==> src/rtl/io_port_6502_if.sv <==
// Bus bundle for io_port_6502: CPU snoop side plus the outgoing byte stream.
// master = CPU/consumer side, slave = the port itself.
interface io_port_6502_if;
  logic        clk2out;
  logic [15:0] ab;
  logic [7:0]  db_o;
  logic        rw;
  logic        rd_hit;
  logic [7:0]  rd_data;
  logic        tx_valid;
  logic [7:0]  tx_data;
  logic        tx_ready;
  logic        overflow;

  modport master (
    output clk2out, ab, db_o, rw, tx_ready,
    input  rd_hit, rd_data, tx_valid, tx_data, overflow
  );

  modport slave (
    input  clk2out, ab, db_o, rw, tx_ready,
    output rd_hit, rd_data, tx_valid, tx_data, overflow
  );
endinterface

==> src/rtl/io_port_6502.sv <==
// Memory-mapped output port on the 6502 bus: snoops CPU writes into a FIFO
// that drains through a valid/ready byte stream; status readable by the CPU.
module io_port_6502 #(
  parameter logic [15:0] DATA_ADDR   = 16'hF001,
  parameter logic [15:0] STATUS_ADDR = 16'hF002,
  parameter int          AW          = 4
) (
  input logic           eclk,
  input logic           ereset_n,
  io_port_6502_if.slave bus
);
  localparam int DEPTH = 1 << AW;
  localparam logic [AW:0] FULL_CNT = (AW+1)'(DEPTH);

  logic          r_phi2_q;
  logic [AW-1:0] r_wr_ptr;
  logic [AW-1:0] r_rd_ptr;
  logic [AW:0]   r_count;
  logic          r_overflow;
  logic [7:0]    r_mem [DEPTH];

  logic          w_phi2_fall;
  logic          w_wr_data;
  logic          w_wr_stat;
  logic          w_full;
  logic          w_empty;
  logic          w_pop;
  logic          w_push;
  logic          w_drop;
  logic [31:0]   w_cnt_ext;
  logic [4:0]    w_cnt5;

  assign w_phi2_fall = r_phi2_q & ~bus.clk2out;
  assign w_wr_data   = w_phi2_fall & ~bus.rw
                     & (bus.ab == DATA_ADDR);
  assign w_wr_stat   = w_phi2_fall & ~bus.rw
                     & (bus.ab == STATUS_ADDR);

  assign w_full  = (r_count == FULL_CNT);
  assign w_empty = (r_count == '0);
  assign w_pop   = ~w_empty & bus.tx_ready;
  // full is judged on the pre-pop count, so a same-cycle pop frees a slot
  assign w_push  = w_wr_data & (~w_full | w_pop);
  assign w_drop  = w_wr_data & ~w_push;

  assign w_cnt_ext = 32'(r_count);
  assign w_cnt5    = (w_cnt_ext > 32'd31) ? 5'd31
                                          : w_cnt_ext[4:0];

  assign bus.rd_hit   = bus.rw & (bus.ab == STATUS_ADDR);
  assign bus.rd_data  = {r_overflow, w_full, w_empty, w_cnt5};
  assign bus.tx_valid = ~w_empty;
  assign bus.tx_data  = r_mem[r_rd_ptr];
  assign bus.overflow = r_overflow;

  always_ff @(posedge eclk or negedge ereset_n) begin
    if (!ereset_n) begin
      r_phi2_q <= 1'b0;
    end else begin
      r_phi2_q <= bus.clk2out;
    end
  end

  always_ff @(posedge eclk or negedge ereset_n) begin
    if (!ereset_n) begin
      r_wr_ptr <= '0;
      r_rd_ptr <= '0;
      r_count  <= '0;
    end else begin
      if (w_push) r_wr_ptr <= r_wr_ptr + 1'b1;
      if (w_pop)  r_rd_ptr <= r_rd_ptr + 1'b1;
      unique case ({w_push, w_pop})
        2'b10:   r_count <= r_count + 1'b1;
        2'b01:   r_count <= r_count - 1'b1;
        default: ;
      endcase
    end
  end

  always_ff @(posedge eclk or negedge ereset_n) begin
    if (!ereset_n) begin
      r_overflow <= 1'b0;
    end else if (w_drop) begin
      r_overflow <= 1'b1;
    end else if (w_wr_stat) begin
      r_overflow <= 1'b0;
    end
  end

  always_ff @(posedge eclk) begin
    if (w_push) r_mem[r_wr_ptr] <= bus.db_o;
  end
endmodule

==> src/flat_wrapper.sv <==
// flat-port wrapper written by rule: the top's interface ports become plain ports
module io_port_6502_flat 
#(
  parameter logic [15:0] DATA_ADDR   = 16'hF001,
  parameter logic [15:0] STATUS_ADDR = 16'hF002,
  parameter int          AW          = 4
)
  (eclk, ereset_n, bus_clk2out, bus_ab, bus_db_o, bus_rw, bus_tx_ready, bus_rd_hit, bus_rd_data, bus_tx_valid, bus_tx_data, bus_overflow);
  io_port_6502_if bus_i ();
  input logic eclk;
  input logic ereset_n;
  input wire logic [$bits(bus_i.clk2out)-1:0] bus_clk2out;
  input wire logic [$bits(bus_i.ab)-1:0] bus_ab;
  input wire logic [$bits(bus_i.db_o)-1:0] bus_db_o;
  input wire logic [$bits(bus_i.rw)-1:0] bus_rw;
  input wire logic [$bits(bus_i.tx_ready)-1:0] bus_tx_ready;
  output wire logic [$bits(bus_i.rd_hit)-1:0] bus_rd_hit;
  output wire logic [$bits(bus_i.rd_data)-1:0] bus_rd_data;
  output wire logic [$bits(bus_i.tx_valid)-1:0] bus_tx_valid;
  output wire logic [$bits(bus_i.tx_data)-1:0] bus_tx_data;
  output wire logic [$bits(bus_i.overflow)-1:0] bus_overflow;
  assign bus_i.clk2out = bus_clk2out;
  assign bus_i.ab = bus_ab;
  assign bus_i.db_o = bus_db_o;
  assign bus_i.rw = bus_rw;
  assign bus_i.tx_ready = bus_tx_ready;
  assign bus_rd_hit = bus_i.rd_hit;
  assign bus_rd_data = bus_i.rd_data;
  assign bus_tx_valid = bus_i.tx_valid;
  assign bus_tx_data = bus_i.tx_data;
  assign bus_overflow = bus_i.overflow;
  io_port_6502 #(.DATA_ADDR(DATA_ADDR), .STATUS_ADDR(STATUS_ADDR), .AW(AW)) u_core (.eclk(eclk), .ereset_n(ereset_n), .bus(bus_i));
endmodule
==> config.mk <==
export PLATFORM = ihp-sg13g2
export DESIGN_NAME = io_port_6502_flat
export DESIGN_NICKNAME = d
export VERILOG_FILES = /design/src/rtl/io_port_6502_if.sv /design/src/rtl/io_port_6502.sv /design/src/flat_wrapper.sv
export SDC_FILE = /design/constraint.sdc
export NUM_CORES = 1
export LEC_CHECK = 0
export ABC_CLOCK_PERIOD_IN_PS = 2800
export CAP_MARGIN = 20
export CORE_MARGIN = 20
export CORE_UTILIZATION = 65
export CTS_CLUSTER_DIAMETER = 120
export DETAILED_ROUTE_END_ITERATION = 12
export DONT_BUFFER_PORTS = 1
export GPL_TIMING_DRIVEN = 0
export PLACE_DENSITY = 0.95
export SLEW_MARGIN = 5
export SYNTH_ARGS = -nofsm -noshare
export SYNTH_HDL_FRONTEND = slang
export SYNTH_SLANG_ARGS = --single-unit
==> constraint.sdc <==
create_clock -name eclk -period 2.8 [get_ports eclk]
set_input_delay 0.28 -clock eclk [delete_from_list [all_inputs] [get_ports eclk]]
set_output_delay 0.28 -clock eclk [all_outputs]
set_load 0.1 [all_outputs]
==> out/results.ini, run 1 <==
[run_status]
status = finished with violations
violations = fanout limit

[placement]
dp_hpwl_um = 16530
gp_congestion = 0.4919
portBuffers = 0

[worst_setup_path]
cpPeakStageDelay_ns = 0.51
critPathMaxFanout = 8
cp.arrival_ns = 2.41
required_ns = 2.52
cp_common_cell = buf_1
crit_slowest_cell = o21ai_1
crit_path_cell_trace = buf_1 > buf_1 > buf_1 > buf_1 > mux2_1 > nand2_1 > o21ai_1
setup.worst_path.start_class = flop
worstSetupPathType = reg -> out
worst_setup_path_end_kind = output pin

[power]
p_per_area_nw_per_um2 = 384.6
p_leak_nw = 341.3
ir_drop_mv = 11.80
p_total_mw = 5.575

[yosys]
avgSynthCellArea_um2 = 25.81
synth_area_um2 = 12340
ys_seq_elements = 143
synth.distinct_cells = 28
ys.warnings.count = 1
synth_area_leaders = dfrbpq_1, mux2_1, mux4_1
yosysSeqAreaShare = 0.5678
yosys.area.top_type = dfrbpq_1
synth_top_area_frac = 0.5678
synthCells = 478

[timing]
slew_headroom = 0.3051
drv_slew = 0
finalSetupTns_ns = 0
worst_slew_pin_slew_ns = 1.742
finClkSkew_ns = 0.01273
timing.final.crit_share = 0.9616
rsz0062_at_grt = no
fmax_mhz = 371.4
finalHoldViolCount = 0
drv_fanout = 1
layout_min_cycle_time_ns = 2.693
setup_viol = 0

[run]
maxCapViolCount = 0

[clock_tree]
cts_setup_buffers = 0
clk_pin_slew_worst_paths_ns = 0.04
cts_buffer_depth = 3
cts.sinks = 143
cts_buffers = 49
htree_levels = 5
tritoncts = done
cts_root_buf = buf_4
clk_latency_ns = 0.44

[drt]
ant_nets = 0
first_iter_violations = 293
vias_per_cell = 6.605
dr_total_vias = 4597
firstDrtPassIters = 4
drc = 0
drt-total-wl_um = 25550
post_drt_wl_per_cell_um = 36.70

[floorplanning]
die_w_um = 177.8
core_area_um2 = 18160
ios = 48
start_util = 0.6793
rows = 35
nWellTaps = 0
dieArea_um2 = 31600
die_h_um = 177.8

[min_path]
holdCritPathClass = in -> reg

[final_layout]
final_util = 0.7981
layout-drive-gt1-share = 0.1221
n_antenna_cell = 0
area.growth.synth_to_final_pct = 17.48
final_nets = 712
fillers = 574

[global_route]
busiest_layer = Metal2
grt_use_metal3 = 0.1549
grt.overflow.total = 0
track_usage = 0.1105
grt_pass1_wl_um = 37570
grt_antenna_before_repair = 0
metal4_usage = 0.01184
grt.metal2_usage = 0.2932
grt_max_degree = 17
grt_pass1_vias = 4692

## metrics by stage
| stage | hold WS (ns) | instance area [µm²] | std cells | worst slack [ns] |
|---|---|---|---|---|
| finish | 0.02302 | 14500 | 696 | 0.1074 |
| CTS | 0.0008924 | 14440 | 693 | 0.01603 |
| global placement | 0.2896 | 13260 | 605 | 0.2520 |
| detailed placement | 0.3074 | 13420 | 627 | 0.005009 |
| global route | 0.004353 | 14500 | 696 | 0.01001 |
| floorplan | 0.2727 | 13260 | 605 | 0.6539 |
## power breakdown
group	internal, mW	switching, mW
logic	0.645	0.415
clock network	0.866	0.621
registers	2.85	0.182
## final timing paths
| kind | startpoint | to | slack, ns | depth (start not counted) |
|---|---|---|---|---|
| min in group asynchronous | ereset_n | u_core.r_rd_ptr[3]$_DFFE_PN0P_ | 0.59 | 2 |
| max | u_core.r_rd_ptr[2]$_DFFE_PN0P_ | bus_tx_data[4] | 0.11 | 7 |
| max in group asynchronous | ereset_n | u_core.r_count[0]$_DFFE_PN0P_ | 2.15 | 2 |
| min reg2reg | u_core.r_mem[2][5]$_DFFE_PP_ | u_core.r_mem[2][5]$_DFFE_PP_ | 0.32 | 1 |
| max reg2reg | u_core.r_count[2]$_DFFE_PN0P_ | u_core.r_mem[7][6]$_DFFE_PP_ | 0.45 | 9 |
| min | bus_ab[1] | u_core.bus.overflow$_DFFE_PN0P_ | 0.02 | 3 |
## cells in the final DEF (no fill, tap or decap), types with 4 or more instances in the layout
cell             n
buf_1           47
buf_8           18
mux4_1          35
nand3_1          6
mux2_1         133
nor2_1          11
dfrbpq_1       142
dlygate4sd3_1    4
inv_1           23
o21ai_1         10
a21oi_1          6
buf_4           44
nand2_1         18
tiehi          128
xnor2_1          9
nor4_2           5
buf_2           15
nor3_1           4
nor2b_1          9
nand4_1          9
## per-layer routing
layer   wire (µm)  share of wire
Metal5          0              0
Metal3      10220           0.40
Metal4       2414          0.094
Metal2      12910           0.51
## what timing repair did
action / CTS / global route
endpoints found under the setup margin: 8 / 5
hold buffers: 3 / 1
pin swaps: 3 / 3
gates resized for setup: 11 / 7
endpoints found under the hold margin: 17 / 1
## state kept, by name (all words and copies together) (netlist names)
| signal | count |
|---|---|
| u_core.bus.overflow | 1 |
| u_core.r_count | 5 |
| u_core.r_mem | 128 |
| u_core.r_phi2_q | 1 |
| u_core.r_rd_ptr | 4 |
| u_core.r_wr_ptr | 4 |
## worst max-delay path, delay by kind of cell (launching register included)
kind                   cells  cell delay (ns)
AO/OA/AOI/OAI              1             0.51
buffers and inverters      4             0.99
flip-flops                 1             0.18
multiplexers               1             0.24
AND/OR/NAND/NOR            1             0.05
## synth_stat cells
| master | number |
|---|---|
| dfrbpq_1 | 143 |
| a21oi_1 | 6 |
| nor4_2 | 5 |
| buf_2 | 10 |
| buf_4 | 8 |
| nand2b_1 | 1 |
| nand3_1 | 6 |
| tiehi | 1 |
| a22oi_1 | 1 |
| nand4_1 | 9 |
| nor2b_1 | 9 |
| nor4_1 | 3 |
| xor2_1 | 3 |
| mux4_1 | 35 |
| or2_1 | 2 |
| nand2_1 | 18 |
| buf_1 | 34 |
| o21ai_1 | 10 |
| and3_1 | 1 |
| or3_1 | 2 |
| nor3_1 | 4 |
| or4_1 | 1 |
| and2_1 | 3 |
| nor2_2 | 2 |
| xnor2_1 | 9 |
| inv_1 | 8 |
| nor2_1 | 11 |
| mux2_1 | 133 |
## final cells by class
cell class	count	area, µm²	area share
Clock inverter	15	81.65	0.005633
Timing Repair Buffer	28	295.7	0.02040
Tie cell	128	929.0	0.06409
Clock buffer	49	856.4	0.05908
Sequential cell	143	7007	0.4834
Buffer	51	453.6	0.03129
Multi-Input combinational cell	274	4828	0.3331
Inverter	8	43.55	0.003004
## kinds of logic after synthesis
kind of cell              after synthesis  synth area share
AOI/OAI and AO/OA                      17           0.01264
xor gates and xnor gates               12           0.01412
buffers and inverters                  60           0.04029
DFF                                   143            0.5678
muxes                                 168            0.3037
other                                   1         0.0005882
and+or+nand+nor                        77           0.06088
Note: power is estimated with default switching activity, not from simulation.
==> run 2, diff against run 1 <==
--- a/config.mk
+++ b/config.mk
@@ -13,7 +13,9 @@
 export DETAILED_ROUTE_END_ITERATION = 12
 export DONT_BUFFER_PORTS = 1
 export GPL_TIMING_DRIVEN = 0
+export MAX_ROUTING_LAYER = Metal4
 export PLACE_DENSITY = 0.95
+export RECOVER_POWER = 25
 export SLEW_MARGIN = 5
 export SYNTH_ARGS = -nofsm -noshare
 export SYNTH_HDL_FRONTEND = slang
==> run 2 against run 1 <==
  * The flow still finishes with violations (fanout limit)
  * Cell count stayed put
  * Global-route usage is 4.3 points higher
  * Power is 0.15% higher
  * Final area is 0.22% lower
  * Highest routed layer unchanged
==> out/results.ini, run 2 (synthesized netlist as in run 1, its figures left out) <==
[final_layout]
largest_register_ffs = 128  ; unchanged
final_cells = 696  ; unchanged
top_register = u_core.r_mem  ; unchanged
n_antenna_cell = 0  ; unchanged
final_util = 0.7963  ; was 0.7981
mostFrequentLayoutCells = dfrbpq_1, mux2_1, tiehi  ; unchanged
layout.cells.most_common = dfrbpq_1  ; unchanged
top_regs = u_core.r_mem (128), u_core.r_count (5)  ; unchanged
area.growth.synth_to_final_pct = 17.22  ; was 17.48%
fillers = 578  ; was 574
design_area_um2 = 14460  ; was 14500 µm²
final_nets = 712  ; unchanged
layout-drive-gt1-share = 0.1164  ; was 0.1221

[min_path]
holdCritPathClass = in -> reg  ; unchanged
min-delay-start = bus_ab[1]  ; unchanged
whs_path_depth = 3  ; unchanged
min_to = u_core.bus.overflow$_DFFE_PN0P_  ; unchanged

[timing]
drv_fanout = 1  ; unchanged
finClkSkew_ns = 0.01195  ; was 0.01273 ns
timing.final.crit_share = 0.9597  ; was 0.9616
hold_slack_ns = 0.02406  ; was 0.02302 ns
finalHoldViolCount = 0  ; unchanged
rsz0062_at_grt = no  ; unchanged
slew_headroom = 0.3056  ; was 0.3051
setup_viol = 0  ; unchanged
fin_ws_ns = 0.1127  ; was 0.1074 ns
fmax_mhz = 372.1  ; was 371.4 MHz
drv_slew = 0  ; unchanged
worst_slew_pin_slew_ns = 1.741  ; was 1.742 ns
finalSetupTns_ns = 0  ; unchanged
layout_min_cycle_time_ns = 2.687  ; was 2.693 ns

[drt]
drt-total-wl_um = 25610  ; was 25550 µm
vias_per_cell = 6.750  ; was 6.605
firstDrtPassIters = 4  ; unchanged
post_drt_wl_per_cell_um = 36.80  ; was 36.70 µm
drc = 0  ; unchanged
dr_total_vias = 4698  ; was 4597
ant_nets = 0  ; unchanged
first_iter_violations = 331  ; was 293

[floorplanning]
die_h_um = 177.8  ; unchanged
core_area_um2 = 18160  ; unchanged
ios = 48  ; unchanged
die_w_um = 177.8  ; unchanged
dieArea_um2 = 31600  ; unchanged
rows = 35  ; unchanged
start_util = 0.6793  ; unchanged
nWellTaps = 0  ; unchanged

[clock_tree]
clk_pin_slew_worst_paths_ns = 0.04  ; about the same
tritoncts = done  ; unchanged
cts_root_buf = buf_4  ; unchanged
cts.sinks = 143  ; unchanged
htree_levels = 5  ; unchanged
clk_latency_ns = 0.43  ; was 0.44 ns
cts_buffers = 49  ; unchanged
cts_buffer_depth = 3  ; unchanged

[worst_setup_path]
cp.arrival_ns = 2.41  ; about the same
worst_setup_path_end_kind = output pin  ; unchanged
r2r_start = u_core.r_count[2]$_DFFE_PN0P_  ; unchanged
worstSetupPathType = reg -> out  ; unchanged
setup.worst_path.start_class = flop  ; unchanged
reg2reg_slack_ns = 0.18  ; was 0.45 ns
reg2reg_depth = 9  ; unchanged
r2r-end = u_core.r_mem[7][6]$_DFFE_PP_  ; unchanged
required_ns = 2.52  ; about the same
critPathMaxFanout = 8  ; unchanged

[placement]
dpl_cell_area_um2 = 13420  ; unchanged
portBuffers = 0  ; unchanged
dp.cells = 627  ; unchanged
dp_hpwl_um = 16530  ; unchanged
gp_congestion = 0.6106  ; was 0.4919
dp_slack_ns = 0.005009  ; unchanged

[global_route]
track_usage = 0.1535  ; was 0.1105
grt_pass1_vias = 4721  ; was 4692
grt.overflow.total = 0  ; unchanged
grt_antenna_before_repair = 0  ; unchanged
grt_max_degree = 17  ; unchanged
grt_pass1_wl_um = 37780  ; was 37570 µm

[run]
maxCapViolCount = 0  ; unchanged

[power]
p_leak_nw = 342.6  ; was 341.3 nW
p_per_area_nw_per_um2 = 386.0  ; was 384.6 nW/µm²
p_total_mw = 5.583  ; was 5.575 mW
ir_drop_mv = 11.80  ; about the same

[run_status]
status = finished with violations  ; unchanged
violations = fanout limit  ; unchanged

-- run 2: cell count changes in the layout (fill, tap and decap cells not counted) --
cell	before	now
buf_1	47	50
buf_4	44	41
nor4_1	3	4
nor4_2	5	4
-- run 2: worst max path at each step --
| stage | start | endpoint | slack, ns | cells past startpoint |
|---|---|---|---|---|
| 3_5_place_dp | u_core.r_rd_ptr[0]$_DFFE_PN0P_ | bus_tx_data[4] | 0.005 | 7 |
| 6_report | u_core.r_rd_ptr[2]$_DFFE_PN0P_ | bus_tx_data[4] | 0.11 | 7 |
| 5_1_grt | u_core.r_count[3]$_DFFE_PN0P_ | u_core.r_mem[7][6]$_DFFE_PP_ | 0.004 | 9 |
| 4_1_cts | u_core.r_rd_ptr[0]$_DFFE_PN0P_ | bus_tx_data[6] | 0.02 | 7 |
| 3_3_place_gp | u_core.r_rd_ptr[0]$_DFFE_PN0P_ | bus_tx_data[6] | 0.25 | 5 |
| 2_1_floorplan | u_core.r_rd_ptr[0]$_DFFE_PN0P_ | bus_tx_data[4] | 0.65 | 5 |
-- run 2: critical path, cell delays in order, from the launching register on --
cell	delay (ns)
dfrbpq_1	0.18
buf_1	0.13
buf_1	0.30
buf_1	0.25
buf_1	0.33
mux2_1	0.24
nand2_1	0.04
o21ai_1	0.51
-- run 2: final cells by class --
type                    instances  area [µm²]  area share
plain buffers                  51       431.8     0.02986
inverters                       8       43.55    0.003011
repair buffers                 28       295.7     0.02045
tie cells                     128       929.0     0.06423
flip-flops and latches        143        7007      0.4845
multi-input cells             274        4817      0.3331
clock buffers                  49       856.4     0.05921
clock inverters                15       81.65    0.005645
-- run 2: repair_timing --
item,4_1_cts,5_1_grt
pin swaps,3,3
resized for setup,11,7
hold buffers,3,1
endpoints found under the setup margin,8,5
setup buffers,0,0
endpoints found under the hold margin,17,1
-- run 2: power by group --
group          total, mW  switching [mW]  internal (mW)
logic               1.07           0.425          0.646
clock network       1.49           0.619          0.866
registers           3.03           0.181           2.85
-- run 2: metal layers --
metal	routed length (µm)	part of all wire	track usage
Metal3	10300	0.40	0.1546
Metal4	1888	0.074	0.01112
Metal5	0	0	-
Metal2	13420	0.52	0.2944
==> run 3, diff against run 2 <==
--- a/config.mk
+++ b/config.mk
@@ -8,13 +8,13 @@
 export ABC_CLOCK_PERIOD_IN_PS = 2800
 export CAP_MARGIN = 20
 export CORE_MARGIN = 20
-export CORE_UTILIZATION = 65
+export CORE_UTILIZATION = 25
 export CTS_CLUSTER_DIAMETER = 120
 export DETAILED_ROUTE_END_ITERATION = 12
 export DONT_BUFFER_PORTS = 1
 export GPL_TIMING_DRIVEN = 0
 export MAX_ROUTING_LAYER = Metal4
-export PLACE_DENSITY = 0.95
+export PLACE_DENSITY = 0.5
 export RECOVER_POWER = 25
 export SLEW_MARGIN = 5
 export SYNTH_ARGS = -nofsm -noshare
==> run 3 against run 2 <==
  * The run still ends with fanout limit unresolved
  * Global-route usage down 8.3 points
  * Setup slack better by 0.061 ns
  * Critical path type unchanged
  * Utilization down 49 points
  * Critical path depth down 1
  * Combinational power about the same
  * Sequential cell count unchanged
  * Via count down 10%
  * Highest routed layer unchanged
  * Hold slack better by 0.0043 ns
==> out/results.ini, run 3 (synthesized netlist as in run 1, its figures left out) <==
[global_route]
metal4_usage = 0  ; was 0.01112
track_usage = 0.07030  ; was 0.1535
grt_pass1_wl_um = 37780  ; unchanged
grt.metal2_usage = 0.1396  ; was 0.2944
grt_antenna_before_repair = 0  ; unchanged
grt.overflow.total = 0  ; unchanged
grt_use_metal3 = 0.07110  ; was 0.1546
busiest_layer = Metal2  ; unchanged
grt_pass1_vias = 4564  ; was 4721
grt_max_degree = 17  ; unchanged

[drt]
drc = 0  ; unchanged
drt-total-wl_um = 25710  ; was 25610 µm
ant_nets = 0  ; unchanged
post_drt_wl_per_cell_um = 37.00  ; was 36.80 µm
metal3_length_um = 9921  ; was 10300 µm
dr_total_vias = 4226  ; was 4698
wl_metal4_um = 298  ; was 1888 µm
first_iter_violations = 151  ; was 331
firstDrtPassIters = 4  ; unchanged
vias_per_cell = 6.081  ; was 6.750
metal2Wirelength_um = 15490  ; was 13420 µm

[timing]
drv_fanout = 1  ; unchanged
timing.final.crit_share = 0.9380  ; was 0.9597
worst_slew_pin_slew_ns = 1.806  ; was 1.741 ns
fin_ws_ns = 0.1736  ; was 0.1127 ns
finalHoldViolCount = 0  ; unchanged
finClkSkew_ns = 0.005999  ; was 0.01195 ns
layout_min_cycle_time_ns = 2.626  ; was 2.687 ns
rsz0062_at_grt = no  ; unchanged
fmax_mhz = 380.7  ; was 372.1 MHz
slew_headroom = 0.2798  ; was 0.3056
drv_slew = 0  ; unchanged
setup_viol = 0  ; unchanged

[final_layout]
mostFrequentLayoutCells = dfrbpq_1, mux2_1, tiehi  ; unchanged
final_nets = 711  ; was 712
n_antenna_cell = 0  ; unchanged
largest_register_ffs = 128  ; unchanged
layout.cells.most_common = dfrbpq_1  ; unchanged
final_cells = 695  ; was 696
top_register = u_core.r_mem  ; unchanged
area.growth.synth_to_final_pct = 22.41  ; was 17.22%
top_regs = u_core.r_mem (128), u_core.r_count (5)  ; unchanged
layout-drive-gt1-share = 0.1165  ; was 0.1164

[worst_setup_path]
cpPeakStageDelay_ns = 0.89  ; was 0.51 ns
crit_slowest_cell = o21ai_1  ; unchanged
setup.worst_path.start_class = flop  ; unchanged
worst_setup_path_end_kind = output pin  ; unchanged
crit_path_cell_trace = buf_2 > buf_4 > buf_1 > buf_2 > a21oi_1 > o21ai_1  ; was buf_1 > buf_1 > buf_1 > buf_1 > mux2_1 > nand2_1 > o21ai_1
cp_common_cell = buf_2  ; was buf_1
critPathMaxFanout = 8  ; unchanged
worstSetupPathType = reg -> out  ; unchanged
cp_top_family = compound AO/OA/AOI/OAI gates  ; was buffers and inverters
required_ns = 2.52  ; about the same
cp.arrival_ns = 2.35  ; was 2.41 ns
crit_buf_inv = 4  ; unchanged

[min_path]
holdCritPathClass = in -> reg  ; unchanged

[placement]
dp_slack_ns = -0.1124  ; was 0.005009 ns
gp_congestion = 0.5593  ; was 0.6106
dp.cells = 627  ; unchanged
dp_hpwl_um = 18290  ; was 16530 µm
portBuffers = 0  ; unchanged

[floorplanning]
die_h_um = 262.2  ; was 177.8 µm
dieArea_um2 = 68720  ; was 31600 µm²
ios = 48  ; unchanged
die_w_um = 262.2  ; was 177.8 µm
start_util = 0.2538  ; was 0.6793
core_area_um2 = 48620  ; was 18160 µm²
nWellTaps = 0  ; unchanged
rows = 58  ; was 35

[power]
p_leak_nw = 2194  ; was 342.6 nW
ir_drop_mv = 4.099  ; was 11.80 mV
p_per_area_nw_per_um2 = 434.9  ; was 386.0 nW/µm²

[clock_tree]
cts.sinks = 143  ; unchanged
clk_latency_ns = 0.37  ; was 0.43 ns
tritoncts = done  ; unchanged
cts_root_buf = buf_8  ; was buf_4
cts_setup_buffers = 0  ; unchanged
cts_buffers = 49  ; unchanged
clk_pin_slew_worst_paths_ns = 0.03  ; was 0.04 ns
htree_levels = 5  ; unchanged
cts_buffer_depth = 3  ; unchanged

[run_status]
status = finished with violations  ; unchanged
violations = fanout limit  ; unchanged

[run]
maxCapViolCount = 0  ; unchanged

==> run 3: cell count changes in the layout (fill, tap and decap cells not counted), sizes merged <==
| cell | previous run | this run |
|---|---|---|
| dlygate4sd3 | 4 | 3 |
==> run 3: final timing paths <==
check	start	end	slack, ns	depth (start not counted)
worst min register to register	u_core.r_wr_ptr[0]$_DFFE_PN0P_	u_core.r_wr_ptr[0]$_DFFE_PN0P_	0.31	1
max in group asynchronous	ereset_n	u_core.r_wr_ptr[0]$_DFFE_PN0P_	2.09	2
worst max-delay path	u_core.r_rd_ptr[1]$_DFFE_PN0P_	bus_tx_data[6]	0.17	6
min in group asynchronous	ereset_n	u_core.r_count[3]$_DFFE_PN0P_	0.43	1
worst max register to register	u_core.r_count[2]$_DFFE_PN0P_	u_core.r_mem[7][2]$_DFFE_PP_	0.31	9
worst min-delay path	bus_ab[0]	u_core.bus.overflow$_DFFE_PN0P_	0.03	2
==> run 3: what timing repair did <==
| item | in CTS | in global routing |
|---|---|---|
| hold buffers | 3 | 0 |
| resized for setup | 15 | 3 |
| pin swaps | 3 | 2 |
| endpoints found under the hold margin | 14 | 0 |
| endpoints found under the setup margin | 8 | 3 |
==> run 3: routing by layer <==
| metal | up-vias | share of wire |
|---|---|---|
| Metal1 | 2182 | - |
| Metal2 | 1995 | 0.60 |
| Metal3 | 49 | 0.39 |
| Metal4 | 0 | 0.012 |
| Metal5 | - | 0 |
==> run 3: through the flow <==
| stage | TNS (ns) | hold WS [ns] | area [µm²] | total power [mW] | utilization |
|---|---|---|---|---|---|
| after CTS | 0 | 0.0006029 | 15100 | 6.602 | 0.3105 |
| final | 0 | 0.02837 | 15100 | 6.568 | 0.3106 |
| after global placement | 0 | 0.2880 | 13260 | 4.080 | 0.2727 |
| after floorplan | 0 | 0.2727 | 13260 | 3.867 | - |
| after global routing | 0 | 0.01205 | 15100 | 6.771 | 0.3106 |
| after detailed placement | -0.2419 | 0.2935 | 13420 | 4.131 | 0.2760 |
==> run 3: layout make-up <==
class	count	area, µm²
inverter	8	43.55
sequential	143	7007
multi-input combinational	274	4828
fill	3079	33520
clock buffer	49	1504
tie	128	929.0
timing repair buffer	27	281.2
buffer	51	428.2
clock inverter	15	81.65
==> run 3: worst register-to-register path, delay by kind of cell, from the launching register on <==
| kind | cells | stage delay [ns] |
|---|---|---|
| buffers and inverters | 3 | 0.60 |
| DFF | 1 | 0.52 |
| muxes | 1 | 0.21 |
| and+or+nand+nor | 5 | 1.04 |
==> run 3: power by group <==
| group | internal (mW) | total (mW) | switching [mW] |
|---|---|---|---|
| clock network | 1.71 | 2.45 | 0.737 |
| registers | 2.86 | 3.04 | 0.182 |
| logic | 0.646 | 1.08 | 0.435 |
| total | 5.21 | 6.57 | 1.35 |
